==> src/rtl/fifo_pkg.sv <==
// Shared types, width helpers and parameter legality checks for the parametrised sync FIFO.
package fifo_pkg;

    localparam int MIN_DEPTH = 4;

    // Accept pattern of one cycle, {write accepted, read accepted}.
    typedef enum logic [1:0] {
        OP_IDLE  = 2'b00,
        OP_READ  = 2'b01,
        OP_WRITE = 2'b10,
        OP_BOTH  = 2'b11
    } fifo_op_e;

    function automatic int clog2(input int n);
        int r;
        r = 0;
        for (int v = n - 1; v > 0; v = v >> 1) begin
            r = r + 1;
        end
        return r;
    endfunction

    function automatic int ptr_w(input int depth);
        return (depth > 1) ? clog2(depth) : 1;
    endfunction

    // One extra bit so the count can hold DEPTH itself.
    function automatic int cnt_w(input int depth);
        return ptr_w(depth) + 1;
    endfunction

    function automatic bit is_pow2(input int n);
        return (n > 0) && ((n & (n - 1)) == 0);
    endfunction

    function automatic bit depth_ok(input int depth);
        return is_pow2(depth) && (depth >= MIN_DEPTH);
    endfunction

    function automatic bit th_ok(input int th, input int depth);
        return (th >= 1) && (th <= depth - 1);
    endfunction

    function automatic bit params_ok(input int depth, input int afull_th, input int aempty_th);
        return depth_ok(depth) && th_ok(afull_th, depth) && th_ok(aempty_th, depth);
    endfunction

endpackage

==> src/rtl/sync_fifo_param_if.sv <==
// Producer/consumer side of the parametrised sync FIFO; the FIFO takes the slave modport.
interface sync_fifo_param_if
    import fifo_pkg::*;
#(
    parameter int DATA_W = 8,
    parameter int DEPTH  = 16
);
    localparam int CNT_W = cnt_w(DEPTH);

    logic              i_w_en;
    logic [DATA_W-1:0] i_data;
    logic              i_r_en;
    logic [DATA_W-1:0] o_data;
    logic              o_valid;
    logic              o_buf_full;
    logic              o_buf_empty;
    logic              o_almost_full;
    logic              o_almost_empty;
    logic [CNT_W-1:0]  o_fifo_cnt;

    // Requests are plain enables: a write is taken when not full, a read when not empty;
    // o_valid pulses for one cycle, one cycle after each accepted read.
    modport master (
        output i_w_en, i_data, i_r_en,
        input  o_data, o_valid, o_buf_full, o_buf_empty,
        input  o_almost_full, o_almost_empty, o_fifo_cnt
    );

    modport slave (
        input  i_w_en, i_data, i_r_en,
        output o_data, o_valid, o_buf_full, o_buf_empty,
        output o_almost_full, o_almost_empty, o_fifo_cnt
    );

endinterface

==> src/rtl/fifo_ram.sv <==
// Simple dual-port storage: synchronous write, registered read with enable.
// USE_BRAM picks block or distributed RAM through the ram_style attribute.
module fifo_ram
    import fifo_pkg::*;
#(
    parameter int  DATA_W   = 8,
    parameter int  DEPTH    = 16,
    parameter int  USE_BRAM = 1,
    localparam int AW       = ptr_w(DEPTH)
) (
    input  logic              clk_i,
    input  logic              rst_i,
    input  logic              w_en_i,
    input  logic [AW-1:0]     w_addr_i,
    input  logic [DATA_W-1:0] w_data_i,
    input  logic              r_en_i,
    input  logic [AW-1:0]     r_addr_i,
    output logic [DATA_W-1:0] r_data_o
);

    logic [DATA_W-1:0] r_data_q;

    // Only the read register is reset; the array itself never is.
    if (USE_BRAM != 0) begin : g_bram
        (* ram_style = "block" *) logic [DATA_W-1:0] mem [DEPTH];

        always_ff @(posedge clk_i) begin
            if (w_en_i) begin
                mem[w_addr_i] <= w_data_i;
            end
        end

        always_ff @(posedge clk_i or posedge rst_i) begin
            if (rst_i) begin
                r_data_q <= '0;
            end else if (r_en_i) begin
                r_data_q <= mem[r_addr_i];
            end
        end
    end else begin : g_lutram
        (* ram_style = "distributed" *) logic [DATA_W-1:0] mem [DEPTH];

        always_ff @(posedge clk_i) begin
            if (w_en_i) begin
                mem[w_addr_i] <= w_data_i;
            end
        end

        always_ff @(posedge clk_i or posedge rst_i) begin
            if (rst_i) begin
                r_data_q <= '0;
            end else if (r_en_i) begin
                r_data_q <= mem[r_addr_i];
            end
        end
    end

    assign r_data_o = r_data_q;

endmodule

==> src/rtl/sync_fifo_param.sv <==
// Parametrised single-clock FIFO with exact registered flags, thresholds and occupancy.
// Define SYNC_FIFO_ERR_FLAGS_EN to add sticky o_overflow / o_underflow outputs.
module sync_fifo_param
    import fifo_pkg::*;
#(
    parameter int DATA_W    = 8,
    parameter int DEPTH     = 16,
    parameter int AFULL_TH  = 12,
    parameter int AEMPTY_TH = 4,
    parameter int USE_BRAM  = 1
) (
    input  logic i_clk,
    input  logic i_rst,
    sync_fifo_param_if.slave bus
`ifdef SYNC_FIFO_ERR_FLAGS_EN
    ,
    output logic o_overflow,
    output logic o_underflow
`endif
);

    localparam int AW = ptr_w(DEPTH);
    localparam int CW = cnt_w(DEPTH);
    localparam logic [CW-1:0] DEPTH_C  = CW'(DEPTH);
    localparam logic [CW-1:0] AFULL_C  = CW'(AFULL_TH);
    localparam logic [CW-1:0] AEMPTY_C = CW'(AEMPTY_TH);

    logic [AW-1:0]     w_ptr_q, w_ptr_d;
    logic [AW-1:0]     r_ptr_q, r_ptr_d;
    logic [CW-1:0]     cnt_q, cnt_d;
    logic              full_q, full_d;
    logic              empty_q, empty_d;
    logic              afull_q, afull_d;
    logic              aempty_q, aempty_d;
    logic              valid_q, valid_d;
    logic              wr_ok, rd_ok;
    fifo_op_e          op;
    logic [DATA_W-1:0] rdata;

    p_params_legal: assert property (@(posedge i_clk) params_ok(DEPTH, AFULL_TH, AEMPTY_TH));

    assign wr_ok = bus.i_w_en & ~full_q;
    assign rd_ok = bus.i_r_en & ~empty_q;
    assign op    = fifo_op_e'({wr_ok, rd_ok});

    // Flags come from the next count so they change in the same cycle as o_fifo_cnt.
    always_comb begin
        w_ptr_d = w_ptr_q;
        r_ptr_d = r_ptr_q;
        cnt_d   = cnt_q;
        case (op)
            OP_WRITE: begin
                w_ptr_d = w_ptr_q + AW'(1);
                cnt_d   = cnt_q + CW'(1);
            end
            OP_READ: begin
                r_ptr_d = r_ptr_q + AW'(1);
                cnt_d   = cnt_q - CW'(1);
            end
            OP_BOTH: begin
                w_ptr_d = w_ptr_q + AW'(1);
                r_ptr_d = r_ptr_q + AW'(1);
            end
            default: begin
            end
        endcase
        full_d   = (cnt_d == DEPTH_C);
        empty_d  = (cnt_d == '0);
        afull_d  = (cnt_d >= AFULL_C);
        aempty_d = (cnt_d <= AEMPTY_C);
        valid_d  = rd_ok;
    end

    always_ff @(posedge i_clk or posedge i_rst) begin
        if (i_rst) begin
            w_ptr_q  <= '0;
            r_ptr_q  <= '0;
            cnt_q    <= '0;
            full_q   <= 1'b0;
            empty_q  <= 1'b1;
            afull_q  <= 1'b0;
            aempty_q <= 1'b1;
            valid_q  <= 1'b0;
        end else begin
            w_ptr_q  <= w_ptr_d;
            r_ptr_q  <= r_ptr_d;
            cnt_q    <= cnt_d;
            full_q   <= full_d;
            empty_q  <= empty_d;
            afull_q  <= afull_d;
            aempty_q <= aempty_d;
            valid_q  <= valid_d;
        end
    end

    fifo_ram #(
        .DATA_W   (DATA_W),
        .DEPTH    (DEPTH),
        .USE_BRAM (USE_BRAM)
    ) u_ram (
        .clk_i    (i_clk),
        .rst_i    (i_rst),
        .w_en_i   (wr_ok),
        .w_addr_i (w_ptr_q),
        .w_data_i (bus.i_data),
        .r_en_i   (rd_ok),
        .r_addr_i (r_ptr_q),
        .r_data_o (rdata)
    );

    assign bus.o_data         = rdata;
    assign bus.o_valid        = valid_q;
    assign bus.o_buf_full     = full_q;
    assign bus.o_buf_empty    = empty_q;
    assign bus.o_almost_full  = afull_q;
    assign bus.o_almost_empty = aempty_q;
    assign bus.o_fifo_cnt     = cnt_q;

`ifdef SYNC_FIFO_ERR_FLAGS_EN
    logic ovf_q, unf_q;

    // Sticky until reset so a monitor can poll them at leisure.
    always_ff @(posedge i_clk or posedge i_rst) begin
        if (i_rst) begin
            ovf_q <= 1'b0;
            unf_q <= 1'b0;
        end else begin
            if (bus.i_w_en & full_q) begin
                ovf_q <= 1'b1;
            end
            if (bus.i_r_en & empty_q) begin
                unf_q <= 1'b1;
            end
        end
    end

    assign o_overflow  = ovf_q;
    assign o_underflow = unf_q;
`endif

endmodule
==> src/flat_wrapper.sv <==
// flat-port wrapper written by rule: the top's interface ports become plain ports
module sync_fifo_param_flat import fifo_pkg::*;
#(
    parameter int DATA_W    = 8,
    parameter int DEPTH     = 16,
    parameter int AFULL_TH  = 12,
    parameter int AEMPTY_TH = 4,
    parameter int USE_BRAM  = 1
)
  (i_clk, i_rst, bus_i_w_en, bus_i_data, bus_i_r_en, bus_o_data, bus_o_valid, bus_o_buf_full, bus_o_buf_empty, bus_o_almost_full, bus_o_almost_empty, bus_o_fifo_cnt);
  sync_fifo_param_if #(.DATA_W(DATA_W), .DEPTH(DEPTH)) bus_i ();
  input  logic i_clk;
  input  logic i_rst;
  input wire logic [$bits(bus_i.i_w_en)-1:0] bus_i_w_en;
  input wire logic [$bits(bus_i.i_data)-1:0] bus_i_data;
  input wire logic [$bits(bus_i.i_r_en)-1:0] bus_i_r_en;
  output wire logic [$bits(bus_i.o_data)-1:0] bus_o_data;
  output wire logic [$bits(bus_i.o_valid)-1:0] bus_o_valid;
  output wire logic [$bits(bus_i.o_buf_full)-1:0] bus_o_buf_full;
  output wire logic [$bits(bus_i.o_buf_empty)-1:0] bus_o_buf_empty;
  output wire logic [$bits(bus_i.o_almost_full)-1:0] bus_o_almost_full;
  output wire logic [$bits(bus_i.o_almost_empty)-1:0] bus_o_almost_empty;
  output wire logic [$bits(bus_i.o_fifo_cnt)-1:0] bus_o_fifo_cnt;
  assign bus_i.i_w_en = bus_i_w_en;
  assign bus_i.i_data = bus_i_data;
  assign bus_i.i_r_en = bus_i_r_en;
  assign bus_o_data = bus_i.o_data;
  assign bus_o_valid = bus_i.o_valid;
  assign bus_o_buf_full = bus_i.o_buf_full;
  assign bus_o_buf_empty = bus_i.o_buf_empty;
  assign bus_o_almost_full = bus_i.o_almost_full;
  assign bus_o_almost_empty = bus_i.o_almost_empty;
  assign bus_o_fifo_cnt = bus_i.o_fifo_cnt;
  sync_fifo_param #(.DATA_W(DATA_W), .DEPTH(DEPTH), .AFULL_TH(AFULL_TH), .AEMPTY_TH(AEMPTY_TH), .USE_BRAM(USE_BRAM)) u_core (.i_clk(i_clk), .i_rst(i_rst), .bus(bus_i));
endmodule
==> config.mk <==
export PLATFORM = asap7
export DESIGN_NAME = sync_fifo_param_flat
export DESIGN_NICKNAME = d
export VERILOG_FILES = /design/src/rtl/fifo_pkg.sv /design/src/rtl/sync_fifo_param_if.sv /design/src/rtl/fifo_ram.sv /design/src/rtl/sync_fifo_param.sv /design/src/flat_wrapper.sv
export SDC_FILE = /design/constraint.sdc
export NUM_CORES = 1
export LEC_CHECK = 0
export BUFFER_PORTS_ARGS = -buffer_cell BUFx2_ASAP7_75t_R
export CAP_MARGIN = 10
export CORE_MARGIN = 0.75
export CORE_UTILIZATION = 45
export CORNER = WC
export DETAILED_ROUTE_END_ITERATION = 10
export PLACE_DENSITY_LB_ADDON = 0.15
export SETUP_SLACK_MARGIN = 30.0
export SLEW_MARGIN = 20
export SYNTH_ARGS = -nofsm -noshare
export SYNTH_HDL_FRONTEND = slang
export SYNTH_HIERARCHICAL = 1
export SYNTH_MINIMUM_KEEP_SIZE = 0
export SYNTH_SLANG_ARGS = --single-unit
==> constraint.sdc <==
# times in ps, capacitances in fF
create_clock -name i_clk -period 600 [get_ports i_clk]
set_input_delay 60 -clock i_clk [delete_from_list [all_inputs] [get_ports i_clk]]
set_output_delay 60 -clock i_clk [all_outputs]
set_load 5 [all_outputs]
==> asap7_excerpts/config.mk <==
# Some lines of asap7/config.mk
# The design's config.mk overrides what is set with ?=.
export DONT_USE_CELLS          = *x1p*_ASAP7* *xp*_ASAP7*
export DONT_USE_CELLS          += SDF* ICG*
export IO_PLACER_H             ?= M4
export IO_PLACER_V             ?= M5
export MIN_ROUTING_LAYER       ?= M2
export MIN_CLK_ROUTING_LAYER   ?= M4
export MAX_ROUTING_LAYER       ?= M7
==> asap7_excerpts/tech.lef <==
# Some lines of asap7/lef/asap7_tech_1x_201209.lef
LAYER M1
  TYPE ROUTING ;
  DIRECTION VERTICAL ;
  PITCH 0.036 ;
  WIDTH 0.018 ;
END M1
LAYER M2
  TYPE ROUTING ;
  DIRECTION HORIZONTAL ;
  WIDTH 0.018 ;
  PITCH 0.045 0.036 ;
END M2
LAYER M3
  TYPE ROUTING ;
  DIRECTION VERTICAL ;
  PITCH 0.036 ;
  WIDTH 0.018 ;
END M3
LAYER M4
  TYPE ROUTING ;
  DIRECTION HORIZONTAL ;
  PITCH 0.048 ;
  WIDTH 0.024 ;
END M4
LAYER M5
  TYPE ROUTING ;
  DIRECTION VERTICAL ;
  PITCH 0.048 ;
  WIDTH 0.024 ;
END M5
LAYER M6
  TYPE ROUTING ;
  DIRECTION HORIZONTAL ;
  PITCH 0.064 ;
  WIDTH 0.032 ;
END M6
LAYER M7
  TYPE ROUTING ;
  DIRECTION VERTICAL ;
  PITCH 0.064 ;
  WIDTH 0.032 ;
  TYPE ROUTING ;
  DIRECTION VERTICAL ;
END M7
# Some lines of asap7/lef/asap7sc7p5t_28_R_1x_220121a.lef
SITE asap7sc7p5t
  CLASS CORE ;
  SIZE 0.054 BY 0.270 ;
END asap7sc7p5t
==> asap7_excerpts/setRC.tcl <==
# Some lines of asap7/setRC.tcl
# Resistance in kohm and capacitance in fF, per um of wire. Final timing uses extracted values instead.
set_layer_rc -layer M2 -resistance 4.62311E-02 -capacitance 1.84542E-01
set_layer_rc -layer M3 -resistance 3.63251E-02 -capacitance 1.53955E-01
set_layer_rc -layer M4 -resistance 2.03083E-02 -capacitance 1.89434E-01
set_layer_rc -layer M5 -resistance 1.93005E-02 -capacitance 1.71593E-01
set_layer_rc -layer M6 -resistance 1.18619E-02 -capacitance 1.76146E-01
set_layer_rc -layer M7 -resistance 1.25311E-02 -capacitance 1.47030E-01
set_wire_rc -signal -resistance 3.23151E-02 -capacitance 1.73323E-01
set_wire_rc -clock -resistance 5.13971E-02 -capacitance 1.44549E-01
==> asap7_excerpts/cells.lib <==
/* An excerpt, not the whole library; the values are those that the flow read. It holds, for a
   selection of cell families, the type with the most instances after synthesis of run 1. Some cells
   of the worst setup path after synthesis of run 1 are included. Delay tables are given for some
   arcs of that path, cut to the rows and columns near its slews and loads. Where several tables fit
   an arc's edges, the slowest sets its delay; tables that set no delay on this path are left out.
   All files have the units and conditions of the first. Other cells, attributes and tables are
   omitted. */
/* asap7/lib/NLDM/asap7sc7p5t_AO_RVT_SS_nldm_211120.lib.gz */
library (asap7sc7p5t_AO_RVT_SS_nldm_211120) {
  delay_model : table_lookup;
  capacitive_load_unit (1,ff);
  leakage_power_unit : "1pW";
  time_unit : "1ps";
  voltage_unit : "1V";
  input_threshold_pct_fall : 50;
  input_threshold_pct_rise : 50;
  nom_temperature : 100;
  nom_voltage : 0.63;
  output_threshold_pct_fall : 50;
  output_threshold_pct_rise : 50;
  slew_lower_threshold_pct_fall : 10;
  slew_lower_threshold_pct_rise : 10;
  slew_upper_threshold_pct_fall : 90;
  slew_upper_threshold_pct_rise : 90;
  operating_conditions (PVT_0P63V_100C) {
    process : 1;
    temperature : 100;
    voltage : 0.63;
  }
  lu_table_template (delay_template_7x7_x1) {
    variable_1 : input_net_transition;
    variable_2 : total_output_net_capacitance;
  }
  cell (AO32x1_ASAP7_75t_R) {
    area : 0.11664;
    pin (Y) {
      direction : output;
      function : "(A1 * A2 * A3) + (B1 * B2)";
      timing () {
        related_pin : "B2";
        timing_sense : positive_unate;
        timing_type : combinational;
        when : "(A1 * A2 * !A3 * B1)";
        cell_fall (delay_template_7x7_x1) {
          index_1 ("5, 10, 20");
          index_2 ("0.72, 1.44");
          values ( \
            "42.9323, 48.2336", \
            "44.4481, 49.647", \
            "47.0937, 52.4011" \
          );
        }
      }
    }
    pin (A1) {
      direction : input;
      capacitance : 0.466978;
      rise_capacitance : 0.464106;
      fall_capacitance : 0.466978;
    }
    pin (A2) {
      direction : input;
      capacitance : 0.382854;
      rise_capacitance : 0.382854;
      fall_capacitance : 0.380172;
    }
    pin (A3) {
      direction : input;
      capacitance : 0.431154;
      rise_capacitance : 0.431154;
      fall_capacitance : 0.427334;
    }
    pin (B1) {
      direction : input;
      capacitance : 0.415392;
      rise_capacitance : 0.415392;
      fall_capacitance : 0.415157;
    }
    pin (B2) {
      direction : input;
      capacitance : 0.373094;
      rise_capacitance : 0.373094;
      fall_capacitance : 0.368904;
    }
  }
}
/* asap7/lib/NLDM/asap7sc7p5t_INVBUF_RVT_SS_nldm_220122.lib.gz */
library (asap7sc7p5t_INVBUF_RVT_SS_nldm_211120) {
  lu_table_template (delay_template_7x7_x1) {
    variable_1 : input_net_transition;
    variable_2 : total_output_net_capacitance;
  }
  cell (INVx1_ASAP7_75t_R) {
    area : 0.04374;
    leakage_power () {
      value : 707.158;
    }
    pin (Y) {
      direction : output;
      function : "!A";
      timing () {
        related_pin : "A";
        timing_sense : negative_unate;
        timing_type : combinational;
        cell_fall (delay_template_7x7_x1) {
          index_1 ("5, 10, 20, 40");
          index_2 ("0.72, 1.44, 2.88");
          values ( \
            "8.10077, 11.6397, 18.61", \
            "10.0385, 13.475, 20.5114", \
            "13.3213, 17.2632, 24.2587", \
            "17.9629, 23.5335, 31.9242" \
          );
        }
      }
    }
    pin (A) {
      direction : input;
      capacitance : 0.578766;
      rise_capacitance : 0.578766;
      fall_capacitance : 0.578112;
    }
  }
}
/* asap7/lib/NLDM/asap7sc7p5t_SEQ_RVT_SS_nldm_220123.lib */
library (asap7sc7p5t_SEQ_RVT_SS_nldm_220123) {
  cell (DFFHQNx1_ASAP7_75t_R) {
    area : 0.2916;
    leakage_power () {
      value : 3148.24;
    }
    pin (QN) {
      direction : output;
      function : "IQN";
    }
    pin (CLK) {
      direction : input;
      capacitance : 0.446638;
      rise_capacitance : 0.446567;
      fall_capacitance : 0.446638;
    }
    pin (D) {
      direction : input;
      capacitance : 0.524726;
      rise_capacitance : 0.524726;
      fall_capacitance : 0.518657;
    }
    ff (IQN,IQNN) {
      clocked_on : "CLK";
      next_state : "!D";
    }
  }
}
/* asap7/lib/NLDM/asap7sc7p5t_SIMPLE_RVT_SS_nldm_211120.lib.gz */
library (asap7sc7p5t_SIMPLE_RVT_SS_nldm_211120) {
  lu_table_template (delay_template_7x7_x1) {
    variable_1 : input_net_transition;
    variable_2 : total_output_net_capacitance;
  }
  cell (AND3x2_ASAP7_75t_R) {
    area : 0.10206;
    pin (Y) {
      direction : output;
      function : "(A * B * C)";
      timing () {
        related_pin : "B";
        timing_sense : positive_unate;
        timing_type : combinational;
        cell_rise (delay_template_7x7_x1) {
          index_1 ("10, 20, 40, 80");
          index_2 ("1.44, 2.88");
          values ( \
            "41.8986, 48.5361", \
            "44.3082, 50.9473", \
            "49.2692, 55.7519", \
            "58.1178, 64.8714" \
          );
        }
      }
    }
    pin (A) {
      direction : input;
      capacitance : 0.548068;
      rise_capacitance : 0.547896;
      fall_capacitance : 0.548068;
    }
    pin (B) {
      direction : input;
      capacitance : 0.509482;
      rise_capacitance : 0.509482;
      fall_capacitance : 0.499963;
    }
    pin (C) {
      direction : input;
      capacitance : 0.542222;
      rise_capacitance : 0.542222;
      fall_capacitance : 0.531635;
    }
  }
  cell (NAND2x1_ASAP7_75t_R) {
    area : 0.08748;
    leakage_power () {
      value : 1019.9;
    }
    pin (Y) {
      direction : output;
      function : "(!A) + (!B)";
    }
    pin (A) {
      direction : input;
      capacitance : 0.924899;
      rise_capacitance : 0.924899;
      fall_capacitance : 0.89242;
    }
    pin (B) {
      direction : input;
      capacitance : 0.924444;
      rise_capacitance : 0.924352;
      fall_capacitance : 0.924444;
    }
  }
  cell (NAND2x2_ASAP7_75t_R) {
    area : 0.1458;
    pin (Y) {
      direction : output;
      function : "(!A) + (!B)";
      timing () {
        related_pin : "A";
        timing_sense : negative_unate;
        timing_type : combinational;
        cell_rise (delay_template_7x7_x1) {
          index_1 ("40, 80, 160");
          index_2 ("1.44, 2.88, 5.76");
          values ( \
            "26.9107, 32.4294, 42.0363", \
            "36.1558, 43.7543, 56.1302", \
            "49.1824, 59.5327, 76.3554" \
          );
        }
      }
    }
    pin (A) {
      direction : input;
      capacitance : 1.79122;
      rise_capacitance : 1.79122;
      fall_capacitance : 1.73033;
    }
    pin (B) {
      direction : input;
      capacitance : 1.91095;
      rise_capacitance : 1.91095;
      fall_capacitance : 1.90864;
    }
  }
  cell (OR3x1_ASAP7_75t_R) {
    area : 0.08748;
    pin (Y) {
      direction : output;
      function : "(A) + (B) + (C)";
      timing () {
        related_pin : "C";
        timing_sense : positive_unate;
        timing_type : combinational;
        cell_rise (delay_template_7x7_x1) {
          index_1 ("40, 80, 160, 320");
          index_2 ("0.72, 1.44");
          values ( \
            "31.9927, 36.9696", \
            "40.4234, 45.4454", \
            "51.9937, 57.2355", \
            "67.084, 72.8118" \
          );
        }
      }
    }
    pin (A) {
      direction : input;
      capacitance : 0.549179;
      rise_capacitance : 0.549179;
      fall_capacitance : 0.548439;
    }
    pin (B) {
      direction : input;
      capacitance : 0.510903;
      rise_capacitance : 0.504309;
      fall_capacitance : 0.510903;
    }
    pin (C) {
      direction : input;
      capacitance : 0.511424;
      rise_capacitance : 0.50249;
      fall_capacitance : 0.511424;
    }
  }
  cell (XNOR2x1_ASAP7_75t_R) {
    area : 0.17496;
    pin (Y) {
      direction : output;
      function : "(A * B) + (!A * !B)";
      timing () {
        related_pin : "B";
        timing_sense : positive_unate;
        timing_type : combinational;
        when : "A";
        cell_fall (delay_template_7x7_x1) {
          index_1 ("10, 20, 40, 80");
          index_2 ("1.44, 2.88");
          values ( \
            "31.1442, 37.9753", \
            "34.7693, 41.5887", \
            "41.4012, 48.2223", \
            "50.9787, 57.9874" \
          );
        }
      }
    }
    pin (A) {
      direction : input;
      capacitance : 1.3931;
      rise_capacitance : 1.38115;
      fall_capacitance : 1.3931;
    }
    pin (B) {
      direction : input;
      capacitance : 1.40192;
      rise_capacitance : 1.39616;
      fall_capacitance : 1.40192;
    }
  }
}
-- Word level (Yosys, flattened, before mapping)
Memories as Yosys holds them, arrays and structs flattened. A register that Yosys moved wholly into a read port is not among the register bits.
Index checks and enable logic that the tools add are counted.
- reduce and logical (&&, ||, !) cells: 3
- equality and inequality tests: 4
- $add $sub $neg: 4
- bitwise operators: 4
- multiplexer cells: 3
- order comparisons: 2
- operator list (operator ; count):
    5-bit one-hot mux with 2 select lines ; 1
    4-bit by 1-bit adder with 4-bit output, second input constant ; 2
    5-bit by 1-bit adder with 5-bit output, second input constant ; 1
    5-bit == test, second input constant ; 1
    5-bit by 4-bit >= comparator with 1-bit output, second input constant ; 1
    5-bit by 3-bit <= comparator with 1-bit output, second input constant ; 1
    5-bit zero test ; 1
    5-bit by 1-bit subtractor with 5-bit output, second input constant ; 1
    2-bit == test, second input constant ; 2
    2-bit OR reduction ; 2
    1-bit AND ; 2
    2-bit by 1-bit == test with 1-bit output, second input constant ; 1
    1-bit two-way mux ; 2
    1-bit NOT ; 2
- memory bits (writable): 128
- memories: 1
- output and inout bits: 18
- input bits: 12
- logic and storage cells: 29
- bits in registers: 18
- memory list (name ; depth ; width ; read ports ; clocked after memory_dff ; wr ports ; RTL line ; source):
    u_core.u_ram.g_bram.mem ; 16 ; 8 ; 1 ; 1 ; 1 ; fifo_ram.sv:25 ; (* ram_style = "block" *) logic [DATA_W-1:0] mem [DEPTH];

-- Longest topological paths before layout
Gate-level depths: netlist of run 1.
- depth in word-level cells: 5
- mapped depth: 10
- depth with buffers taken out: 10

-- Hierarchy
The synthesis of run 1 kept the hierarchy.
- modules (own cells, without submodules) (module ; sequential area each (um2) ; cells an instance ; times used ; area an instance (um2)):
    fifo_ram ; 40.357 ; 710 ; 1 ; 91.183
    sync_fifo_param ; 6.823 ; 91 ; 1 ; 13.632

-- Worst setup path after synthesis of run 1
OpenSTA, ideal clock, no wires.
- path type: reg-to-reg
- start: register u_core.empty_q (netlist: u_core/bus.o_buf_empty)
- end: register u_core.full_q (netlist: u_core/bus.o_buf_full)
- required time: 564.7 ps
- arrival time: 489.9 ps
- period minus slack after synthesis: 525.2 ps
- path slack: 74.8 ps
- stages on the path, launching flop included: 11
- path buffers: 0
- library setup time: 35.3 ps
- cells stage by stage: DFFASRHQNx1 > NAND2x2 > INVx4 > AND2x2 > FAx1 > OR3x1 > INVx1 > AO32x1 > XNOR2x1 > INVx4 > AND3x2
- word-level cells in the longest chain between the ends: 5
- elaborated cells on any way between the ends: 6
- ends and longest elaborated chain (element ; RTL line ; source):
    start: declaration ; sync_fifo_param.sv:32 ; logic empty_q, empty_d;
    start signal: assignment ; sync_fifo_param.sv:89 ; empty_q <= empty_d;
    1-bit NOT * ; sync_fifo_param.sv:43 ; assign rd_ok = bus.i_r_en & ~empty_q;
    1-bit AND * ; sync_fifo_param.sv:43 ;
    via u_core.rd_ok ; sync_fifo_param.sv:36 ; logic wr_ok, rd_ok;
    2-bit by 1-bit == test with 1-bit output or 2-bit == test (tied branches) ; sync_fifo_param.sv:51 ; case (op)
    5-bit one-hot mux with 2 select lines * ; sync_fifo_param.sv:51 ;
    via u_core.cnt_d[4] ; sync_fifo_param.sv:30 ; logic [CW-1:0] cnt_q, cnt_d;
    5-bit == test * ; sync_fifo_param.sv:67 ; full_d = (cnt_d == DEPTH_C);
    via u_core.full_d ; sync_fifo_param.sv:31 ; logic full_q, full_d;
    end signal: assignment ; sync_fifo_param.sv:88 ; full_q <= full_d;
    end: declaration ; sync_fifo_param.sv:31 ;
The timed path passes the listed nets; every way through them passes the cells marked *.
A chain may end at the register's enable or synchronous reset.

-- Worst setup path after layout of run 1
Same ends and word-level chain as after synthesis.

-- Cells and area after synthesis of run 1, for the excerpt's cell types
- instances and area (library cell ; count ; area of all instances (um2)):
    NAND2x1 ; 146 ; 12.772
    DFFHQNx1 ; 128 ; 37.325
    INVx1 ; 84 ; 3.674
    OR3x1 ; 10 ; 0.875
    XNOR2x1 ; 2 ; 0.350
    NAND2x2 ; 2 ; 0.292
    AO32x1 ; 2 ; 0.233
    AND3x2 ; 2 ; 0.204
    other types (29) ; 425 ; 49.091
    all cells ; 801 ; 104.816

-- Cell delays on the worst setup path before layout of run 1
OpenSTA, ideal clock, no wires.
- path type: reg-to-reg
- launch clock arrival: 0.0 ps
- arc by arc (library cell ; timing arc ; transitions ; input slew (ps) ; fanout ; load (fF) ; arc delay (ps)):
    DFFASRHQNx1 ; CLK to QN ; rise to fall ; 0.0 ; 3 ; 3.34 ; 105.3
    NAND2x2 ; A to Y ; fall to rise ; 64.4 ; 4 ; 4.16 ; 44.4
    INVx4 ; A to Y ; rise to fall ; 51.4 ; 10 ; 5.99 ; 25.7
    AND2x2 ; A to Y ; fall to fall ; 27.0 ; 1 ; 1.40 ; 37.3
    FAx1 ; CI to CON ; fall to rise ; 15.4 ; 6 ; 3.52 ; 67.1
    OR3x1 ; C to Y ; rise to rise ; 135.0 ; 1 ; 0.58 ; 47.4
    INVx1 ; A to Y ; rise to fall ; 17.2 ; 1 ; 0.37 ; 10.5
    AO32x1 ; B2 to Y ; fall to fall ; 9.1 ; 1 ; 1.40 ; 49.1
    XNOR2x1 ; B to Y ; fall to fall ; 26.4 ; 2 ; 2.67 ; 42.7
    INVx4 ; A to Y ; fall to rise ; 44.5 ; 4 ; 2.73 ; 19.5
    AND3x2 ; B to Y ; rise to rise ; 22.7 ; 1 ; 0.53 ; 40.8
- arrival time: 489.9 ps
- required time: 564.7 ps
- path slack: 74.8 ps

==> out/results.ini, run 1 <==
[sta]
finClkSkew_ps=9.83
relSlewSlack=0.275
period_share=0.885
fin_setup_tns_ps=0
max_freq_mhz=1880
whs_ps=9.72
grt_setup_unrepaired=false
tightestPinTransition_ps=232
hold_violations=0
slew_viol_final=0
setup-violations-final=0
period_minus_slack_ps=531

[routing]
avgRoutedWirePerCell_um=2.16
vias=6750
ant_nets=0
dr.pass1.iters=4
drt_iter0_markers=177
totalWireLength_mm=2.07
drt-vias-per-instance=7.04
drc=0

[power_and_ir_drop]
p_leak_nw=1210
clkPwrFrac=0.175
powerDensity_nw_per_um2=11600
p_int_mw=0.875
p_sw_mw=0.453
seqPwrFrac=0.400
power_frac_comb=0.425
max-vdd-ir-drop_mv=3.05
sw_frac_of_total=0.341
finalPower_mw=1.33

[clocking]
clock_path_buffers=2
insertion_delay_ps=125
cts_resized=0
cts_tree=built
htreeDepth=4
clock-sinks=154
cts_made_buffers=17
root_buffer=BUFx4
path_clk_slew_ps=27

[global_routing]
grt_pass1_wl_mm=3.17
overflow=0
grt_max_degree=38
grtUsageTotal=0.0902
grt_pass1_vias=6080

[placement]
dpl_cell_area_um2=107
hpwl_mm=1.36
portBuffers=29
gp_congestion=0.552

[final_layout]
diodes=0
fin_util=0.499
postLayoutCellArea_um2=115
drive_gt1_frac=0.309
areaGrowthSynthToFinish_pct=9.56
nNetsFinal=847

[setup_path]
required_ps=700
cp.arrival_ps=631
path_class=register to register
r2r_cells=10
r2r_end=u_core/bus.o_buf_full$_DFF_PP0_
r2r_start=u_core/bus.o_buf_empty$_DFF_PP1_
reg2reg_slack_ps=69
crit_path_start_kind=register
end_kind=register
crit_fanout=6

[worst_hold_path]
whs_path_depth=2
hold_path_class=input pin to register
hold_path_startpoint=bus_i_data[0]
worstHoldEndpoint=u_core/u_ram/g_bram.mem[1][0]$_DFFE_PP_

[synthesis]
synthTopCellsByCount=146 x NAND2x1, 128 x DFFHQNx1, 84 x INVx1
syn_inst=801
yosysTopAreaCell=DFFHQNx1
yosysTopAreaCellShare=0.356
avgSynthCellArea_um2=0.131
yosys.cell_types.count=37
yosysMostFrequentCell=NAND2x1
async_flop_share=0.169
synth_area_leaders=DFFHQNx1 36%, NAND2x1 12%, DFFASRHQNx1 9.4%, OA21x2 7.7%, OA211x2 5.9%
ys_warn_count=34
synth-seq-cells=154
yosysSeqAreaShare=0.450
synth_area_um2=105
ys.flop_type=DFFHQNx1

[die]
core_area_um2=230
start_util=0.455
io_pins=30
die_x_um=16.8
chipHeight_um=16.8
rows=56
design.die.area_um2=281

[run]
cap_violations=0

[outcome]
status=finished, final reports clean

-- cells in the final DEF, fill, tap and decap left out, types with 9 or more instances in the layout --
| cell type | n |
|---|---|
| NOR2x1 | 55 |
| OA21x2 | 79 |
| DFFHQNx1 | 128 |
| BUFx10 | 19 |
| NAND2x1 | 146 |
| AND3x1 | 10 |
| OR3x1 | 10 |
| OA211x2 | 53 |
| AND2x2 | 12 |
| OR4x1 | 9 |
| AO21x1 | 70 |
| DFFASRHQNx1 | 26 |
| INVx1 | 83 |
| TIEHIx1 | 26 |
| BUFx2 | 36 |
-- sequential cells by signal, summed over array words and instances, names as in the netlist --
| name | cells |
|---|---|
| u_core/u_ram/g_bram.mem | 128 |
| u_core/u_ram/r_data_o | 8 |
| u_core/bus.o_fifo_cnt | 5 |
| u_core/r_ptr_q | 4 |
| u_core/w_ptr_q | 4 |
| u_core/bus.o_almost_empty | 1 |
| u_core/bus.o_almost_full | 1 |
| u_core/bus.o_buf_empty | 1 |
| u_core/bus.o_buf_full | 1 |
| u_core/bus.o_valid | 1 |
-- through the flow --
step                cells  setup slack (ps)
floorplan             825              74.8
global placement      912              78.9
detailed placement    912              70.9
CTS                   947              71.9
global route          959              52.2
finish                959              68.9
-- critical path, cell delays in order (launching register included) --
cell and delay (ps):
DFFASRHQNx1 117, NAND2x2 48, INVx4 15, AND2x2 33
FAx1 75, OR3x1 50, INVx1 11, AO32x1 50
XNOR2x1 44, INVx4 19, AND3x2 41
-- power groups by stage --
stage / clock network (mW) / logic (mW) / registers, mW
6_report: 0.233 / 0.564 / 0.532
5_1_grt: 0.244 / 0.592 / 0.539
4_1_cts: 0.236 / 0.560 / 0.532
3_5_place_dp: 0 / 0.556 / 0.539
3_3_place_gp: 0 / 0.552 / 0.539
2_1_floorplan: 0 / 0.522 / 0.531
-- timing repair --
action / in CTS / in global routing
endpoints found under the setup margin: 0 / 0
setup buffers: 0 / 0
hold buffers: 3 / 0
endpoints found under the hold margin: 30 / 0
-- worst max path at each step --
stage                     cells past startpoint                         endpoint                              from  slack [ps]
after floorplan                              10  u_core/bus.o_buf_full$_DFF_PP0_  u_core/bus.o_buf_empty$_DFF_PP1_          75
after global placement                       10  u_core/bus.o_buf_full$_DFF_PP0_  u_core/bus.o_buf_empty$_DFF_PP1_          79
after detailed placement                     10  u_core/bus.o_buf_full$_DFF_PP0_  u_core/bus.o_buf_empty$_DFF_PP1_          71
after CTS                                    10  u_core/bus.o_buf_full$_DFF_PP0_  u_core/bus.o_buf_empty$_DFF_PP1_          72
after global routing                         10  u_core/bus.o_buf_full$_DFF_PP0_  u_core/bus.o_buf_empty$_DFF_PP1_          52
final                                        10  u_core/bus.o_buf_full$_DFF_PP0_  u_core/bus.o_buf_empty$_DFF_PP1_          69
-- cell families after synthesis --
logic type | synth area share
AOI/OAI and AO/OA | 0.215
other | 0.000835
buffers and inverters | 0.0887
DFF | 0.450
and+or+nand+nor | 0.228
xor gates and xnor gates | 0.0156
adders and majority gates | 0.00195
-- metal layers --
layer  track usage  routed length [um]
M7               0                   0
M6               0                   0
M5          0.0196                  31
M4          0.0234                 110
M3           0.186                1040
M2           0.210                 880
-- final cells by class --
cell class | count | area, um^2
fill | 1167 | 115
multi-input combinational | 492 | 48.2
sequential | 154 | 47.2
timing repair buffer | 51 | 4.49
clock buffer | 21 | 4.42
inverter | 92 | 4.29
tap | 112 | 3.27
clock inverter | 11 | 1.81
tie | 26 | 1.14
Note: power is estimated with default switching activity, not from simulation.
==> run 2, diff against run 1 <==
- RECOVER_POWER: unset -> 50
- SLEW_MARGIN: 20 -> unset
==> out/results.ini, run 2 (synthesized netlist as in run 1, its figures left out) <==
[outcome]
status=finished, final reports clean

[setup_path]
end_kind=register
slowest_delay_ps=112
crit_slowest_cell=DFFASRHQNx1
crit_fanout=6
r2r_start=u_core/bus.o_buf_empty$_DFF_PP1_
path_class=register to register
required_ps=700
reg2reg_slack_ps=56
crit_top_cell=INVx4
path_delay_family=simple AND/OR/NAND/NOR gates
crit_path_start_kind=register
cp.arrival_ps=644
crit_path_cell_trace=NAND2x1 -> INVx4 -> AND2x2 -> FAx1 -> OR3x1 -> INVx1 -> AO32x1 -> XNOR2x1 -> INVx4 -> AND3x2
r2r_cells=10
r2r_end=u_core/bus.o_buf_full$_DFF_PP0_
path_buf_inv=3

[routing]
drc=0
avgRoutedWirePerCell_um=2.16
drt-vias-per-instance=7.09
ant_nets=0
drt_iter0_markers=168
vias=6716
totalWireLength_mm=2.04
dr.pass1.iters=4

[final_layout]
diodes=0
nNetsFinal=835
most-common-layout-cells=148 x NAND2x1, 128 x DFFHQNx1, 83 x INVx1
layout_commonest_cell=NAND2x1
areaGrowthSynthToFinish_pct=7.97
regMostFlops=u_core/u_ram/g_bram.mem
largest_reg_flops=128
drive_gt1_frac=0.297

[placement]
gp_congestion=0.552
portBuffers=29
hpwl_mm=1.36
place_ws_ps=70.9

[sta]
relSlewSlack=0.205
whs_ps=9.51
period_share=0.906
finClkSkew_ps=9.82
hold_violations=0
setup_slack_ps=56.4
setup-violations-final=0
period_minus_slack_ps=544
max_freq_mhz=1840
tightestPinTransition_ps=254
fin_setup_tns_ps=0
grt_setup_unrepaired=false
slew_viol_final=0

[clocking]
cts_setup_buffers=0
clock_path_buffers=2
insertion_delay_ps=125
cts_tree=built
htreeDepth=4
cts_made_buffers=17
root_buffer=BUFx4
path_clk_slew_ps=27
clock-sinks=154

[die]
start_util=0.455
design.die.area_um2=281
core_area_um2=230
die_x_um=16.8
rows=56
io_pins=30
chipHeight_um=16.8

[worst_hold_path]
hold_path_class=input pin to register
whs_path_depth=2
hold_path_startpoint=bus_i_data[0]
worstHoldEndpoint=u_core/u_ram/g_bram.mem[1][0]$_DFFE_PP_

[global_routing]
grtUsageTotal=0.0902
grt_max_degree=38
grt_pass1_vias=6080
overflow=0
grt_pass1_wl_mm=3.17

[power_and_ir_drop]
p_leak_nw=1160
max-vdd-ir-drop_mv=2.96
powerDensity_nw_per_um2=11700
finalPower_mw=1.32

[run]
cap_violations=0

==> run 2: changes by cell type in the layout (fill, tap and decap cells not counted) <==
cell / before / now
BUFx6f: 5 / 0
NAND2x2: 2 / 0
BUFx4f: 7 / 0
NAND2x1: 146 / 148
==> run 2: cell type report <==
class | instances | area (um^2)
clock buffer | 21 | 4.42
clock inverter | 11 | 1.81
fill | 1170 | 117
inverter | 92 | 4.29
multi-input combinational | 492 | 48.1
sequential | 154 | 47.2
tap | 112 | 3.27
tie | 26 | 1.14
timing repair buffer | 39 | 2.95
==> run 2: where the power goes <==
part / internal, mW / switching [mW] / total, mW
Clock: 0.131 / 0.102 / 0.233
Sequential: 0.452 / 0.0788 / 0.531
Combinational: 0.288 / 0.270 / 0.559
==> run 2: routing by layer <==
metal,wire [um],track usage,vias up
M7,0,0,-
M2,859,0.210,3739
M4,120,0.0234,42
M3,1030,0.186,287
M6,0,0,0
M5,31,0.0196,0
M1,-,-,2648
==> run 2: worst max-delay path by stage <==
stage | cells after the start | end | slack, ps | startpoint
floorplan | 10 | u_core/bus.o_buf_full$_DFF_PP0_ | 75 | u_core/bus.o_buf_empty$_DFF_PP1_
global placement | 10 | u_core/bus.o_buf_full$_DFF_PP0_ | 79 | u_core/bus.o_buf_empty$_DFF_PP1_
detailed placement | 10 | u_core/bus.o_buf_full$_DFF_PP0_ | 71 | u_core/bus.o_buf_empty$_DFF_PP1_
CTS | 10 | u_core/bus.o_buf_full$_DFF_PP0_ | 72 | u_core/bus.o_buf_empty$_DFF_PP1_
global route | 10 | u_core/bus.o_buf_full$_DFF_PP0_ | 39 | u_core/bus.o_buf_empty$_DFF_PP1_
finish | 10 | u_core/bus.o_buf_full$_DFF_PP0_ | 56 | u_core/bus.o_buf_empty$_DFF_PP1_
==> run 2: repair_timing <==
action | 4_1_cts | 5_1_grt
gates resized for setup | 0 | 0
hold buffers | 3 | 0
hold endpoints to repair | 30 | 0
endpoints found under the setup margin | 0 | 0
==> run 2: per-stage QoR <==
stage / utilization / instance area, um^2 / std cells
after detailed placement: 0.464 / 107 / 912
after floorplan: - / 106 / 825
after global placement: 0.464 / 107 / 912
final: 0.492 / 113 / 947
after CTS: 0.492 / 113 / 947
after global routing: 0.492 / 113 / 947
==> run 3, diff against run 2 <==
- clock period: 600 -> 590 ps (I/O delays scaled with it)
==> out/results.ini, run 3 (synthesized netlist as in run 1, its figures left out) <==
[setup_path]
crit_start=u_core/bus.o_buf_empty$_DFF_PP1_
r2r_end=u_core/bus.o_buf_full$_DFF_PP0_
cp.arrival_ps=649
end_kind=register
reg2reg_slack_ps=41
path_class=register to register
crit_fanout=6
r2r_cells=10
crit_path_start_kind=register
r2r_start=u_core/bus.o_buf_empty$_DFF_PP1_
required_ps=689
endpoint=u_core/bus.o_buf_full$_DFF_PP0_

[outcome]
status=finished, final reports clean

[final_layout]
largest_reg_flops=128
nNetsFinal=835
regMostFlops=u_core/u_ram/g_bram.mem
layout_commonest_cell=NAND2x1
drive_gt1_frac=0.297
most-common-layout-cells=148 x NAND2x1, 128 x DFFHQNx1, 83 x INVx1
diodes=0
areaGrowthSynthToFinish_pct=7.55

[global_routing]
grt_pass1_wl_mm=3.21
grt_max_degree=43
grtUsageTotal=0.0913
grt_pass1_vias=6192
overflow=0

[die]
start_util=0.455
rows=56
die_x_um=16.8
chipHeight_um=16.8
design.die.area_um2=281
core_area_um2=230
io_pins=30

[clocking]
path_clk_slew_ps=24
root_buffer=BUFx4
cts_made_buffers=17
insertion_delay_ps=125
cts_tree=built
clock-sinks=154
htreeDepth=4
clock_path_buffers=2

[power_and_ir_drop]
p_sw_mw=0.448
power_frac_comb=0.419
seqPwrFrac=0.399
powerDensity_nw_per_um2=12000
sw_frac_of_total=0.330
p_int_mw=0.907
clkPwrFrac=0.182
max-vdd-ir-drop_mv=3.39
finalPower_mw=1.36
p_leak_nw=1170

[sta]
tightestPinTransition_ps=255
slew_viol_final=0
finClkSkew_ps=8.85
relSlewSlack=0.203
period_minus_slack_ps=549
max_freq_mhz=1820
grt_setup_unrepaired=false
hold_violations=0
setup-violations-final=0
period_share=0.931
fin_setup_tns_ps=0

[placement]
hpwl_mm=1.38
portBuffers=29
gp_congestion=0.550

[routing]
drt-vias-per-instance=7.19
ant_nets=0
avgRoutedWirePerCell_um=2.19
totalWireLength_mm=2.08
vias=6809
dr.pass1.iters=3
drt_iter0_markers=198
drc=0

[run]
cap_violations=0

[worst_hold_path]
hold_path_class=input pin to register

-- run 3: cell count changes in the layout (fill, tap and decap cells not counted), sizes merged --
cell and change:
BUF +9, INV -6, CKINVDC -3
-- run 3: routing by layer --
| layer | GRT usage | up-vias | wire [um] |
|---|---|---|---|
| M7 | 0 | - | 0 |
| M6 | 0 | 0 | 0 |
| M5 | 0.0210 | 0 | 40 |
| M4 | 0.0265 | 48 | 149 |
| M3 | 0.177 | 292 | 998 |
| M2 | 0.223 | 3821 | 887 |
| M1 | - | 2648 | - |
-- run 3: cell type report --
| cell class | count | area (um^2) |
|---|---|---|
| clock buffers | 30 | 5.67 |
| clock inverters | 2 | 0.175 |
| fillers | 1174 | 118 |
| inverters | 92 | 4.29 |
| multi-input cells | 492 | 48.1 |
| flip-flops and latches | 154 | 47.2 |
| well taps | 112 | 3.27 |
| tie cells | 26 | 1.14 |
| repair buffers | 39 | 2.89 |
-- run 3: metrics by stage --
stage	hold slack, ps	std cells	setup WS, ps	cell area, um^2	util
4_1_cts	7.35	947	55.7	113	0.490
5_1_grt	3.95	947	27.0	113	0.490
3_3_place_gp	96.7	912	68.3	107	0.464
3_5_place_dp	96.8	912	55.6	107	0.464
6_report	9.59	947	40.6	113	0.490
2_1_floorplan	57.0	825	64.8	106	-
-- run 3: power by group through the flow --
stage | sequential, mW | clock, mW | combinational, mW
after CTS | 0.542 | 0.248 | 0.569
after global placement | 0.548 | 0 | 0.562
after detailed placement | 0.549 | 0 | 0.566
final | 0.541 | 0.246 | 0.569
after global routing | 0.548 | 0.256 | 0.598
after floorplan | 0.540 | 0 | 0.531
-- run 3: worst min-delay path by stage --
stage | from | to | slack (ps) | depth (start not counted)
6_report | bus_i_data[0] | u_core/u_ram/g_bram.mem[1][0]$_DFFE_PP_ | 10 | 2
5_1_grt | bus_i_data[0] | u_core/u_ram/g_bram.mem[1][0]$_DFFE_PP_ | 4 | 2
2_1_floorplan | i_rst | u_core/u_ram/r_data_o[0]$_DFFE_PP0P_ | 57 | 1
3_5_place_dp | u_core/u_ram/g_bram.mem[4][3]$_DFFE_PP_ | u_core/u_ram/g_bram.mem[4][3]$_DFFE_PP_ | 97 | 2
4_1_cts | bus_i_data[0] | u_core/u_ram/g_bram.mem[1][0]$_DFFE_PP_ | 7 | 2
3_3_place_gp | u_core/u_ram/g_bram.mem[4][3]$_DFFE_PP_ | u_core/u_ram/g_bram.mem[4][3]$_DFFE_PP_ | 97 | 2
-- run 3: critical path, cell delays in order, from the launching register on --
cell	delay, ps
DFFASRHQNx1	112
NAND2x1	61
INVx4	18
AND2x2	36
FAx1	78
OR3x1	50
INVx1	11
AO32x1	51
XNOR2x1	45
INVx4	19
AND3x2	41
-- run 3: timing repair --
item,in CTS,in global routing
setup buffers,0,0
hold buffers,3,0
gates resized for setup,0,0
endpoints found under the hold margin,12,0
